<file path="src/rtl/intr_ctrl.sv">
// Vectored interrupt controller: latches irq rising edges, presents the
//   highest-priority pending unmasked line and the current in-service level.
// Latency: irq to pending takes SYNC_STAGES edges; min_bit_s/min_bit_a are
//   combinational from registers. No backpressure: ack/eoi are taken every cycle.
//
// Ports:
//   clk, reset        rising-edge clock, synchronous active-low reset
//   irq               raw request lines, rising edge requests service
//   mask_we/mask_din  mask register load (1 = line masked)
//   s_intr, s_call_intr, s_return_intr   acknowledge / end-of-interrupt from uc
//   min_bit_s         one-hot highest-priority pending unmasked request
//   min_bit_a         one-hot highest-priority in-service level
//   pending, in_service   status registers
//   spurious          one-cycle pulse after a protocol error
module intr_ctrl #(
  parameter int N           = 8,
  parameter int SYNC_STAGES = 2
) (
  input  logic         clk,
  input  logic         reset,
  input  logic [N-1:0] irq,
  input  logic         mask_we,
  input  logic [N-1:0] mask_din,
  input  logic         s_intr,
  input  logic [N-1:0] s_call_intr,
  input  logic [N-1:0] s_return_intr,
  output logic [N-1:0] min_bit_s,
  output logic [N-1:0] min_bit_a,
  output logic [N-1:0] pending,
  output logic [N-1:0] in_service,
  output logic         spurious
);

  logic [N-1:0] irq_s;

  // Synchroniser chain; with zero stages irq is taken as already synchronous.
  generate
    if (SYNC_STAGES == 0) begin : g_nosync
      assign irq_s = irq;
    end else begin : g_sync
      logic [N-1:0] sync_q [SYNC_STAGES];
      logic [N-1:0] sync_d [SYNC_STAGES];

      always_comb begin
        sync_d[0] = irq;
        for (int i = 1; i < SYNC_STAGES; i++) begin
          sync_d[i] = sync_q[i-1];
        end
      end

      always_ff @(posedge clk) begin
        for (int i = 0; i < SYNC_STAGES; i++) begin
          if (!reset) begin
            sync_q[i] <= '0;
          end else begin
            sync_q[i] <= sync_d[i];
          end
        end
      end

      assign irq_s = sync_q[SYNC_STAGES-1];
    end
  endgenerate

  logic [N-1:0] irq_p_q, irq_p_d;
  logic [N-1:0] pending_q, pending_d;
  logic [N-1:0] in_service_q, in_service_d;
  logic [N-1:0] mask_q, mask_d;
  logic         spurious_q, spurious_d;

  logic [N-1:0] rise;
  logic [N-1:0] ack;
  logic [N-1:0] eoi;
  logic [N-1:0] enabled;
  logic         call_bad;
  logic         ret_bad;

  always_comb begin
    ack      = s_intr ? s_call_intr   : '0;
    eoi      = s_intr ? s_return_intr : '0;
    rise     = irq_s & ~irq_p_q;
    enabled  = pending_q & ~mask_q;

    // An ack must be one-hot (x & (x-1) clears the lowest set bit) and name
    // a line that was actually being presented.
    call_bad = (ack != '0) &&
               (((ack & (ack - N'(1))) != '0) || ((ack & ~enabled) != '0));
    ret_bad  = (eoi & ~in_service_q) != '0;

    irq_p_d      = irq_s;
    // A fresh edge on a line being acknowledged keeps that line pending.
    pending_d    = (pending_q & ~ack) | rise;
    // Return is applied before call so a same-cycle re-entry stays in service.
    in_service_d = (in_service_q & ~eoi) | ack;
    mask_d       = mask_we ? mask_din : mask_q;
    spurious_d   = call_bad || ret_bad;
  end

  always_ff @(posedge clk) begin
    if (!reset) begin
      irq_p_q      <= '0;
      pending_q    <= '0;
      in_service_q <= '0;
      mask_q       <= '0;
      spurious_q   <= 1'b0;
    end else begin
      irq_p_q      <= irq_p_d;
      pending_q    <= pending_d;
      in_service_q <= in_service_d;
      mask_q       <= mask_d;
      spurious_q   <= spurious_d;
    end
  end

  // Lowest set bit isolated as one-hot: x & -x. Bit 0 is highest priority.
  assign min_bit_s  = enabled & (~enabled + N'(1));
  assign min_bit_a  = in_service_q & (~in_service_q + N'(1));
  assign pending    = pending_q;
  assign in_service = in_service_q;
  assign spurious   = spurious_q;

endmodule
</file>
<file path="config.mk">
export PLATFORM = ihp-sg13g2
export DESIGN_NAME = intr_ctrl
export DESIGN_NICKNAME = d
export VERILOG_FILES = /design/src/rtl/intr_ctrl.sv
export SDC_FILE = /design/constraint.sdc
export NUM_CORES = 1
export LEC_CHECK = 0
export BUFFER_PORTS_ARGS = -buffer_cell sg13g2_buf_2
export CAP_MARGIN = 5
export CORE_MARGIN = 25
export CORE_UTILIZATION = 45
export DETAILED_ROUTE_END_ITERATION = 10
export PLACE_DENSITY = 0.72
export SLEW_MARGIN = 5
export SYNTH_ARGS = -nofsm -noshare
export SYNTH_HDL_FRONTEND = slang
export SYNTH_SLANG_ARGS = --single-unit
</file>
<file path="constraint.sdc">
create_clock -name clk -period 1.5 [get_ports clk]
set_input_delay 0.075 -clock clk [delete_from_list [all_inputs] [get_ports clk]]
set_output_delay 0.075 -clock clk [all_outputs]
set_load 0.01 [all_outputs]
</file>
==> results.toml, run 1 <==
[layout]
n_antenna_cell = 0
final_layout_size_suffix_gt1_share_pct = 22.5
layout.cells.non_filler = 364
layout.nets = 395
final_common_cell = "buf_2"
syn_to_final_growth_pct = 32.0
final_cell_mix = "buf_2, dfrbpq_1, tiehi"
num-fill-cells = 442

[run_status]
status = "finished clean"

[drt]
vias_per_cell = 4.92
ant_nets = 0
first_pass_iters = 4
route.detailed.wl_per_inst_um = 23.2
first_iter_violations = 71
vias = 1791
drc_errors = 0
finalWirelength_um = 8460

[synthesis]
yosysUniqueCellTypes = 23
ys_seq_elements = 49
seq_area_frac_synth_pct = 60.1
synthCells = 222
avgSynthCellArea_sq_um = 18.0
syn-cell-area_sq_um = 3990
yosys_warnings = 1

[global_routing]
first_global_vias = 1841
track_usage_pct = 5.67
grt_pass1_wl_um = 12700
grt_max_degree = 9
grt_overflow = 0
grt_antenna_before_repair = 0

[placement]
place.gp.congestion = 0.562
placedCellCount = 340
hpwl_um = 6940
io_buffers = 68

[clocking]
cts_sinks = 49
cts_tree = "built"
cts_made_buffers = 9
clockBufferDepth = 2
ctsResizeCount = 0
htreeDepth = 3
clk_pin_slew_worst_paths_ns = 0.05
cts-root-buf = "buf_4"
clock_latency_ns = 0.24

[die]
die-width_um = 144
rows = 24
initial_core_util_pct = 47.0
die_h_um = 144
dieArea_sq_um = 20800
io_pins = 69
coreArea_sq_um = 8490
nWellTaps = 0

[timing]
setup_viol = 0
drv_fanout = 0
fin_skew_ns = 0.00332
relSlewSlack_pct = 93.2
fin_crit_sh_pct = 76.6
period_needed_ns = 1.15
tightest_slew_ns = 0.172
hold_viol = 0
fmax_ghz = 0.871
timing.setup.tns_ns = 0
rsz0062_at_grt = "false"
drv_slew = 0

[power_and_ir_drop]
vdd_ir_drop_max_v = 0.00407
p_per_area_nw_per_um2 = 498
p_leak_nw = 230

[worst_setup_path]
path_class = "flip-flop to primary output"
crit_buf_inv = 1
critPathSlowestCell = "dfrbpq_1"
slowest_delay_ns = 0.19
cp.arrival_ns = 1.07
crit_family = "simple AND/OR/NAND/NOR gates"
cp_data_required_time_ns = 1.42
cp_cell_sequence = "nand2b_1 -> nand3_1 -> nand2b_2 -> nand3b_1 -> nor2_1 -> buf_2"
endpoint_kind = "primary output"
crit_fanout = 3
startpoint_type = "flip-flop"

[run]
max_cap_violations = 0

[hold_path]
hp-class = "input port to flip-flop"
## state kept, by name (all words and copies together), names as in the netlist
name / flops
g_sync.sync_q: 16
in_service: 8
irq_p_q: 8
mask_q: 8
pending: 8
spurious: 1
## cell type report
class / count / area, sq um / share of cell area, %
inverters: 17 / 92.5 / 1.76
repair buffers: 88 / 835 / 15.8
clock inverters: 7 / 38.1 / 0.723
multi-input cells: 145 / 1420 / 26.9
flip-flops and latches: 49 / 2400 / 45.6
clock buffers: 9 / 131 / 2.48
tie cells: 49 / 356 / 6.75
## where the power goes
group          total, mW  switching (mW)  internal (mW)
clock              0.529           0.294          0.235
sequential          1.85          0.0232           1.83
combinational      0.243           0.117          0.125
total               2.62           0.434           2.19
## what timing repair did
item                                   4_1_cts  5_1_grt
hold buffers                                 8        0
endpoints found under the hold margin        8        0
setup buffers                                0        0
## metrics by stage
step,area (sq um),worst slack (ns),power [mW],util (%),hold slack (ns)
global placement,4970,0.626,2.10,58.5,0.231
CTS,5270,0.331,2.64,62.1,0.0197
floorplan,4340,0.700,2.00,-,0.166
finish,5270,0.352,2.62,62.1,0.0197
detailed placement,4970,0.609,2.10,58.5,0.232
global route,5270,0.222,2.73,62.1,0.00575
## final timing paths
kind | start | to | slack, ns | cells past startpoint
worst max register to register | pending[2]$_SDFF_PN0_ | spurious$_SDFF_PN0_ | 0.61 | 5
worst max-delay path | mask_q[2]$_SDFFE_PN0P_ | min_bit_s[6] | 0.35 | 6
worst min register to register | g_sync.sync_q[0][5]$_SDFF_PN0_ | g_sync.sync_q[1][5]$_SDFF_PN0_ | 0.26 | 1
worst min-delay path | reset | g_sync.sync_q[0][0]$_SDFF_PN0_ | 0.02 | 2
## kinds of logic after synthesis
family | synth area share (%)
AND/OR/NAND/NOR | 24.2
other | 0.182
AO/OA/AOI/OAI | 7.57
flip-flops | 60.1
multiplexers | 3.68
buffers and inverters | 4.18
## metal layers
layer / GRT usage (%) / share of wire, % / wire length [um]
Metal5: 0 / 0.059 / 5
Metal4: 0 / 2.1 / 174
Metal2: 13.6 / 50 / 4200
Metal3: 9.52 / 48 / 4090
## cells in the mapped netlist
library cell	count	area, sq um
dfrbpq_1	49	2400
and2_1	34	308
a22oi_1	22	239
nand2_1	20	145
nor2b_1	20	181
inv_1	17	92.5
buf_1	9	65.3
nor2_1	8	58.1
mux2_1	7	127
nand2b_1	7	63.5
nor3_1	6	54.4
nand2b_2	4	58.1
o21ai_1	4	36.3
a21oi_1	3	27.2
nor4_1	3	32.7
nand3_1	2	18.1
buf_2	1	9.07
mux2_2	1	20.0
nand3b_1	1	12.7
nand4_1	1	10.9
or2_1	1	9.07
or4_1	1	14.5
tiehi	1	7.26
(Power assumes the default switching activity.)
==> run 2, diff against run 1 <==
Clock period 1.5 ns to 1.1 ns, I/O delays scaled along.
==> run 2 against run 1 <==
  * Total power is 37% higher
  * Hold slack better by 0.037 ns
  * Clock skew is 0.0017 ns higher
  * Final area is 3.1% higher
  * Via count is 3.1% higher
  * Sequential power is 37% higher
  * Sequential share of layout area is 1.3 points lower
  * Routed wire length is 3.2% higher
  * Combinational power is 46% higher
  * Die area stayed put
  * Non-clock buffer count is 14 higher
  * Critical endpoint is now min_bit_s[7]
==> results.toml, run 2 (synthesis gave the netlist of run 1 again) <==
[run_status]
status = "finished clean"

[timing]
drv_slew = 0
relSlewSlack_pct = 93.6
tightest_slew_ns = 0.160
drv_fanout = 0
period_needed_ns = 1.09
setup_viol = 0
fin_skew_ns = 0.00505
fin_crit_sh_pct = 99.2
rsz0062_at_grt = "true"
hold_viol = 0
whs_ns = 0.0563
fmax_ghz = 0.916

[die]
die-width_um = 144
initial_core_util_pct = 47.0
io_pins = 69
die_h_um = 144
coreArea_sq_um = 8490
dieArea_sq_um = 20800
rows = 24
nWellTaps = 0

[hold_path]
min-delay-start = "s_call_intr[5]"
hp-class = "input port to flip-flop"
holdPathEnd = "in_service[5]$_SDFF_PN0_"
worstHoldPathCells = 3

[worst_setup_path]
path_class = "flip-flop to primary output"
reg2reg_from = "pending[2]$_SDFF_PN0_"
startpoint_type = "flip-flop"
endpoint_kind = "primary output"
slowest_delay_ns = 0.18
r2r_slack_ns = 0.16
critPathSlowestCell = "dfrbpq_1"
cp.arrival_ns = 1.04
cp_cell_sequence = "nand2b_2 -> nand3_1 -> nand2b_2 -> nand3b_1 -> nor2b_1 -> buf_2"
critPathMostFrequentCell = "nand2b_2"
r2r-end = "spurious$_SDFF_PN0_"
cp_data_required_time_ns = 1.04
reg2reg_depth = 6
crit_fanout = 2

[run]
max_cap_violations = 0

[drt]
route.detailed.wl_per_inst_um = 23.1
ant_nets = 0
first_pass_iters = 4
finalWirelength_um = 8730
first_iter_violations = 130
vias = 1847
drc_errors = 0
vias_per_cell = 4.89

[layout]
final_common_cell = "buf_2"
syn_to_final_growth_pct = 36.1
final_cell_mix = "buf_2, tiehi, dfrbpq_1"
fin_util_pct = 64.0
largest_reg_flops = 16
n_antenna_cell = 0
regMostFlops = "g_sync.sync_q"
final_layout_size_suffix_gt1_share_pct = 24.1
final_area_sq_um = 5430
layout.nets = 409

[placement]
place.gp.congestion = 0.550
hpwl_um = 7040
postPlaceCellArea_sq_um = 4980
io_buffers = 68

[clocking]
cts_tree = "built"
cts_sinks = 49
clockBufferDepth = 2
cts-root-buf = "buf_4"
clk_pin_slew_worst_paths_ns = 0.05
cts_made_buffers = 9
htreeDepth = 3
clock_latency_ns = 0.23

[power_and_ir_drop]
finalPower_mw = 3.60
p_leak_nw = 216
vdd_ir_drop_max_v = 0.00408
p_per_area_nw_per_um2 = 663

[global_routing]
grt_pass1_wl_um = 12600
grt_antenna_before_repair = 0
first_global_vias = 1885
grt_max_degree = 9
track_usage_pct = 5.57
grt_overflow = 0
-- run 2: what timing repair did --
action / CTS / global route
pin swaps: 1 / 4
hold buffers: 9 / 1
setup endpoints to repair: 5 / 6
setup buffers: 6 / 5
resized for setup: 3 / 6
endpoints found under the hold margin: 9 / 1
-- run 2: area by class of cell --
cell class,instances,area [sq um]
Fill cell,458,3060
Sequential cell,49,2410
Multi-Input combinational cell,145,1450
Timing Repair Buffer,102,954
Tie cell,49,356
Clock buffer,9,131
Inverter,17,94.3
Clock inverter,7,38.1
-- run 2: critical path, delay by kind of cell, from the launching register on --
| kind | cells | cell delay (ns) |
|---|---|---|
| buf+inv | 1 | 0.10 |
| flops | 1 | 0.18 |
| simple gates | 5 | 0.52 |
-- run 2: where the power goes --
group | switching [mW] | total, mW | internal [mW]
Combinational | 0.170 | 0.355 | 0.185
Sequential | 0.0317 | 2.53 | 2.49
Clock | 0.401 | 0.721 | 0.321
-- run 2: routing by layer --
layer,global-route usage [%],share of wire (%),wire [um],vias to the layer above
Metal1,-,-,-,1026
Metal2,13.2,47,4140,772
Metal4,0,5.1,447,0
Metal5,0,0,0,-
Metal3,9.47,47,4150,49
-- run 2: through the flow --
stage / TNS, ns / worst slack, ns / cells
after detailed placement: 0 / 0.201 / 341
after floorplan: 0 / 0.319 / 270
after global routing: -0.203 / -0.0770 / 378
final: 0 / 0.00847 / 378
after CTS: -0.00735 / -0.00735 / 372
after global placement: 0 / 0.247 / 341
-- run 2: how the worst max path moves through the flow --
stage | start | end | slack [ns] | cells past startpoint
finish | mask_q[1]$_SDFFE_PN0P_ | min_bit_s[7] | 0.008 | 6
global route | mask_q[1]$_SDFFE_PN0P_ | min_bit_s[7] | -0.08 | 6
CTS | mask_q[1]$_SDFFE_PN0P_ | min_bit_s[7] | -0.007 | 6
detailed placement | in_service[1]$_SDFF_PN0_ | min_bit_a[7] | 0.20 | 5
global placement | mask_q[1]$_SDFFE_PN0P_ | min_bit_s[6] | 0.25 | 6
floorplan | pending[2]$_SDFF_PN0_ | spurious$_SDFF_PN0_ | 0.32 | 5
==> run 3, diff against run 2 <==
--- a/config.mk
+++ b/config.mk
@@ -13,2 +13,3 @@
 export PLACE_DENSITY = 0.72
+export SETUP_SLACK_MARGIN = 0.05
 export SLEW_MARGIN = 5
==> constraint.sdc (replaced) <==
create_clock -name clk -period 1.1 [get_ports clk]
set_input_delay 0.11 -clock clk [delete_from_list [all_inputs] [get_ports clk]]
set_output_delay 0.11 -clock clk [all_outputs]
set_load 0.01 [all_outputs]
==> run 3 against run 2 <==
  * The run now ends with setup timing unresolved
  * Maximum frequency is 4.5% lower
  * Core utilization down 0.34 points
  * Critical path depth is the same
  * Sequential share of layout area up 0.24 points
  * Largest cell class unchanged
  * Clock skew grew 0.00051 ns
  * Die area is the same
  * Critical endpoint unchanged
  * Hold slack worse by 0.030 ns
  * Total power decreased by 0.19%
  * First-iteration DRC count down 42%
  * Final area down 0.53%
==> results.toml, run 3 (synthesis gave the netlist of run 1 again) <==
[run_status]
status = "finished with violations"
violations = "setup timing"

[worst_setup_path]
r2r-end = "spurious$_SDFF_PN0_"
reg2reg_from = "mask_q[2]$_SDFFE_PN0P_"
critPathLaunch = "mask_q[1]$_SDFFE_PN0P_"
cp_data_required_time_ns = 0.99
startpoint_type = "flip-flop"
endpoint_kind = "primary output"
crit_fanout = 3
crit_family = "simple AND/OR/NAND/NOR gates"
crit_buf_inv = 1
cp.arrival_ns = 1.03
slowest_delay_ns = 0.18
r2r_slack_ns = 0.17
critPathMostFrequentCell = "nand2b_2"
path_class = "flip-flop to primary output"
reg2reg_depth = 6
cp_cell_sequence = "nand2b_2 -> nand3_1 -> nand2b_2 -> nand3b_1 -> nor2b_1 -> buf_2"
critPathSlowestCell = "dfrbpq_1"

[layout]
regArea_sq_um = 2410
syn_to_final_growth_pct = 35.4
n_antenna_cell = 0
fin_util_pct = 63.7
multi_input_comb_area_sq_um = 1470
final_common_cell = "buf_2"
layout.cells.non_filler = 378
final_cell_mix = "buf_2, tiehi, dfrbpq_1"
final_area_sq_um = 5410
final_layout_size_suffix_gt1_share_pct = 25.4
largest_reg_flops = 16
num-fill-cells = 468
regMostFlops = "g_sync.sync_q"
layout.nets = 409

[run]
max_cap_violations = 0

[placement]
io_buffers = 68
postPlaceCellArea_sq_um = 4970
placedCellCount = 340
hpwl_um = 6770
dp_slack_ns = 0.160
place.gp.congestion = 0.560

[drt]
vias_per_cell = 4.91
wirelength_metal2_um = 4210
first_iter_violations = 76
vias = 1857
metal3_length_um = 4100
routed.top_layer = "Metal4"
finalWirelength_um = 8400
metal4_length_um = 97
first_pass_iters = 4
ant_nets = 0
route.detailed.wl_per_inst_um = 22.2
drc_errors = 0

[power_and_ir_drop]
seq_power_share_pct = 70.2
p_leak_nw = 215
clock_power_share_pct = 20.0
finalPower_mw = 3.60
power_frac_comb_pct = 9.9
p_switching_uw = 598
vdd_ir_drop_max_v = 0.00713
netSwitchingFraction_pct = 16.6
p_per_area_nw_per_um2 = 665
p_int_mw = 3.00

[hold_path]
min-delay-start = "irq[3]"
holdPathEnd = "g_sync.sync_q[0][3]$_SDFF_PN0_"
worstHoldPathCells = 2
hp-class = "input port to flip-flop"

[global_routing]
grt_antenna_before_repair = 0
grt_overflow = 0
grt_pass1_wl_um = 13000
grt_max_degree = 9
first_global_vias = 1956
track_usage_pct = 5.65

[timing]
tightest_slew_ns = 0.154
drv_fanout = 0
drv_slew = 0
setup_ws_ns = -0.0429
whs_ns = 0.0265
hold_viol = 0
fin_skew_ns = 0.00556
period_needed_ns = 1.14
timing.setup.tns_ns = -0.124
rsz0062_at_grt = "true"
relSlewSlack_pct = 93.9
fin_crit_sh_pct = 104
fmax_ghz = 0.875
setup_viol = 4

[die]
rows = 24
die-width_um = 144
nWellTaps = 0
initial_core_util_pct = 47.0
dieArea_sq_um = 20800
io_pins = 69
coreArea_sq_um = 8490
die_h_um = 144

[clocking]
cts_made_buffers = 9
clk_pin_slew_worst_paths_ns = 0.05
htreeDepth = 3
cts_tree = "built"
clock_latency_ns = 0.23
cts-root-buf = "buf_4"
clockBufferDepth = 2
cts_sinks = 49
run 3: changes by cell type in the layout (fill, tap and decap cells not counted), sizes merged:
cell         previous run  this run
buf                   101       106
dlygate4sd3            10         5
run 3: layout make-up:
cell class | instances | share of cell area, %
clock buffers | 9 | 2.42
repair buffers | 102 | 16.9
clock inverters | 7 | 0.705
inverters | 17 | 1.75
flip-flops and latches | 49 | 44.5
tie cells | 49 | 6.58
multi-input cells | 145 | 27.2
run 3: layer usage:
layer,GRT usage [%],up-vias
Metal1,-,1028
Metal2,13.0,805
Metal3,9.89,24
Metal4,0,0
Metal5,0,-
run 3: how the worst max path moves through the flow:
stage | to | slack [ns] | depth (start not counted)
6_report | min_bit_s[7] | -0.04 | 6
3_5_place_dp | min_bit_s[7] | 0.16 | 6
2_1_floorplan | min_bit_a[7] | 0.27 | 4
3_3_place_gp | min_bit_s[6] | 0.19 | 6
5_1_grt | min_bit_s[7] | -0.16 | 6
4_1_cts | min_bit_s[7] | -0.05 | 6
run 3: worst register-to-register path, delay by kind of cell (launching register included):
| kind | cells | stage delay [ns] |
|---|---|---|
| compound gates | 2 | 0.19 |
| flops | 1 | 0.18 |
| simple gates | 3 | 0.36 |
| buf+inv | 1 | 0.09 |
run 3: what timing repair did:
| action | CTS | global route |
|---|---|---|
| resized for setup | 9 | 4 |
| setup endpoints to repair | 7 | 10 |
| setup buffers | 15 | 3 |
| pin swaps | 4 | 4 |
| hold buffers | 0 | 5 |
| hold endpoints to repair | 0 | 5 |
run 3: power by group through the flow:
| stage | registers, mW | logic (mW) | clock network [mW] |
|---|---|---|---|
| 2_1_floorplan | 2.55 | 0.173 | 0 |
| 3_3_place_gp | 2.55 | 0.313 | 0 |
| 3_5_place_dp | 2.56 | 0.314 | 0 |
| 4_1_cts | 2.52 | 0.341 | 0.748 |
| 5_1_grt | 2.53 | 0.398 | 0.802 |
| 6_report | 2.52 | 0.356 | 0.717 |
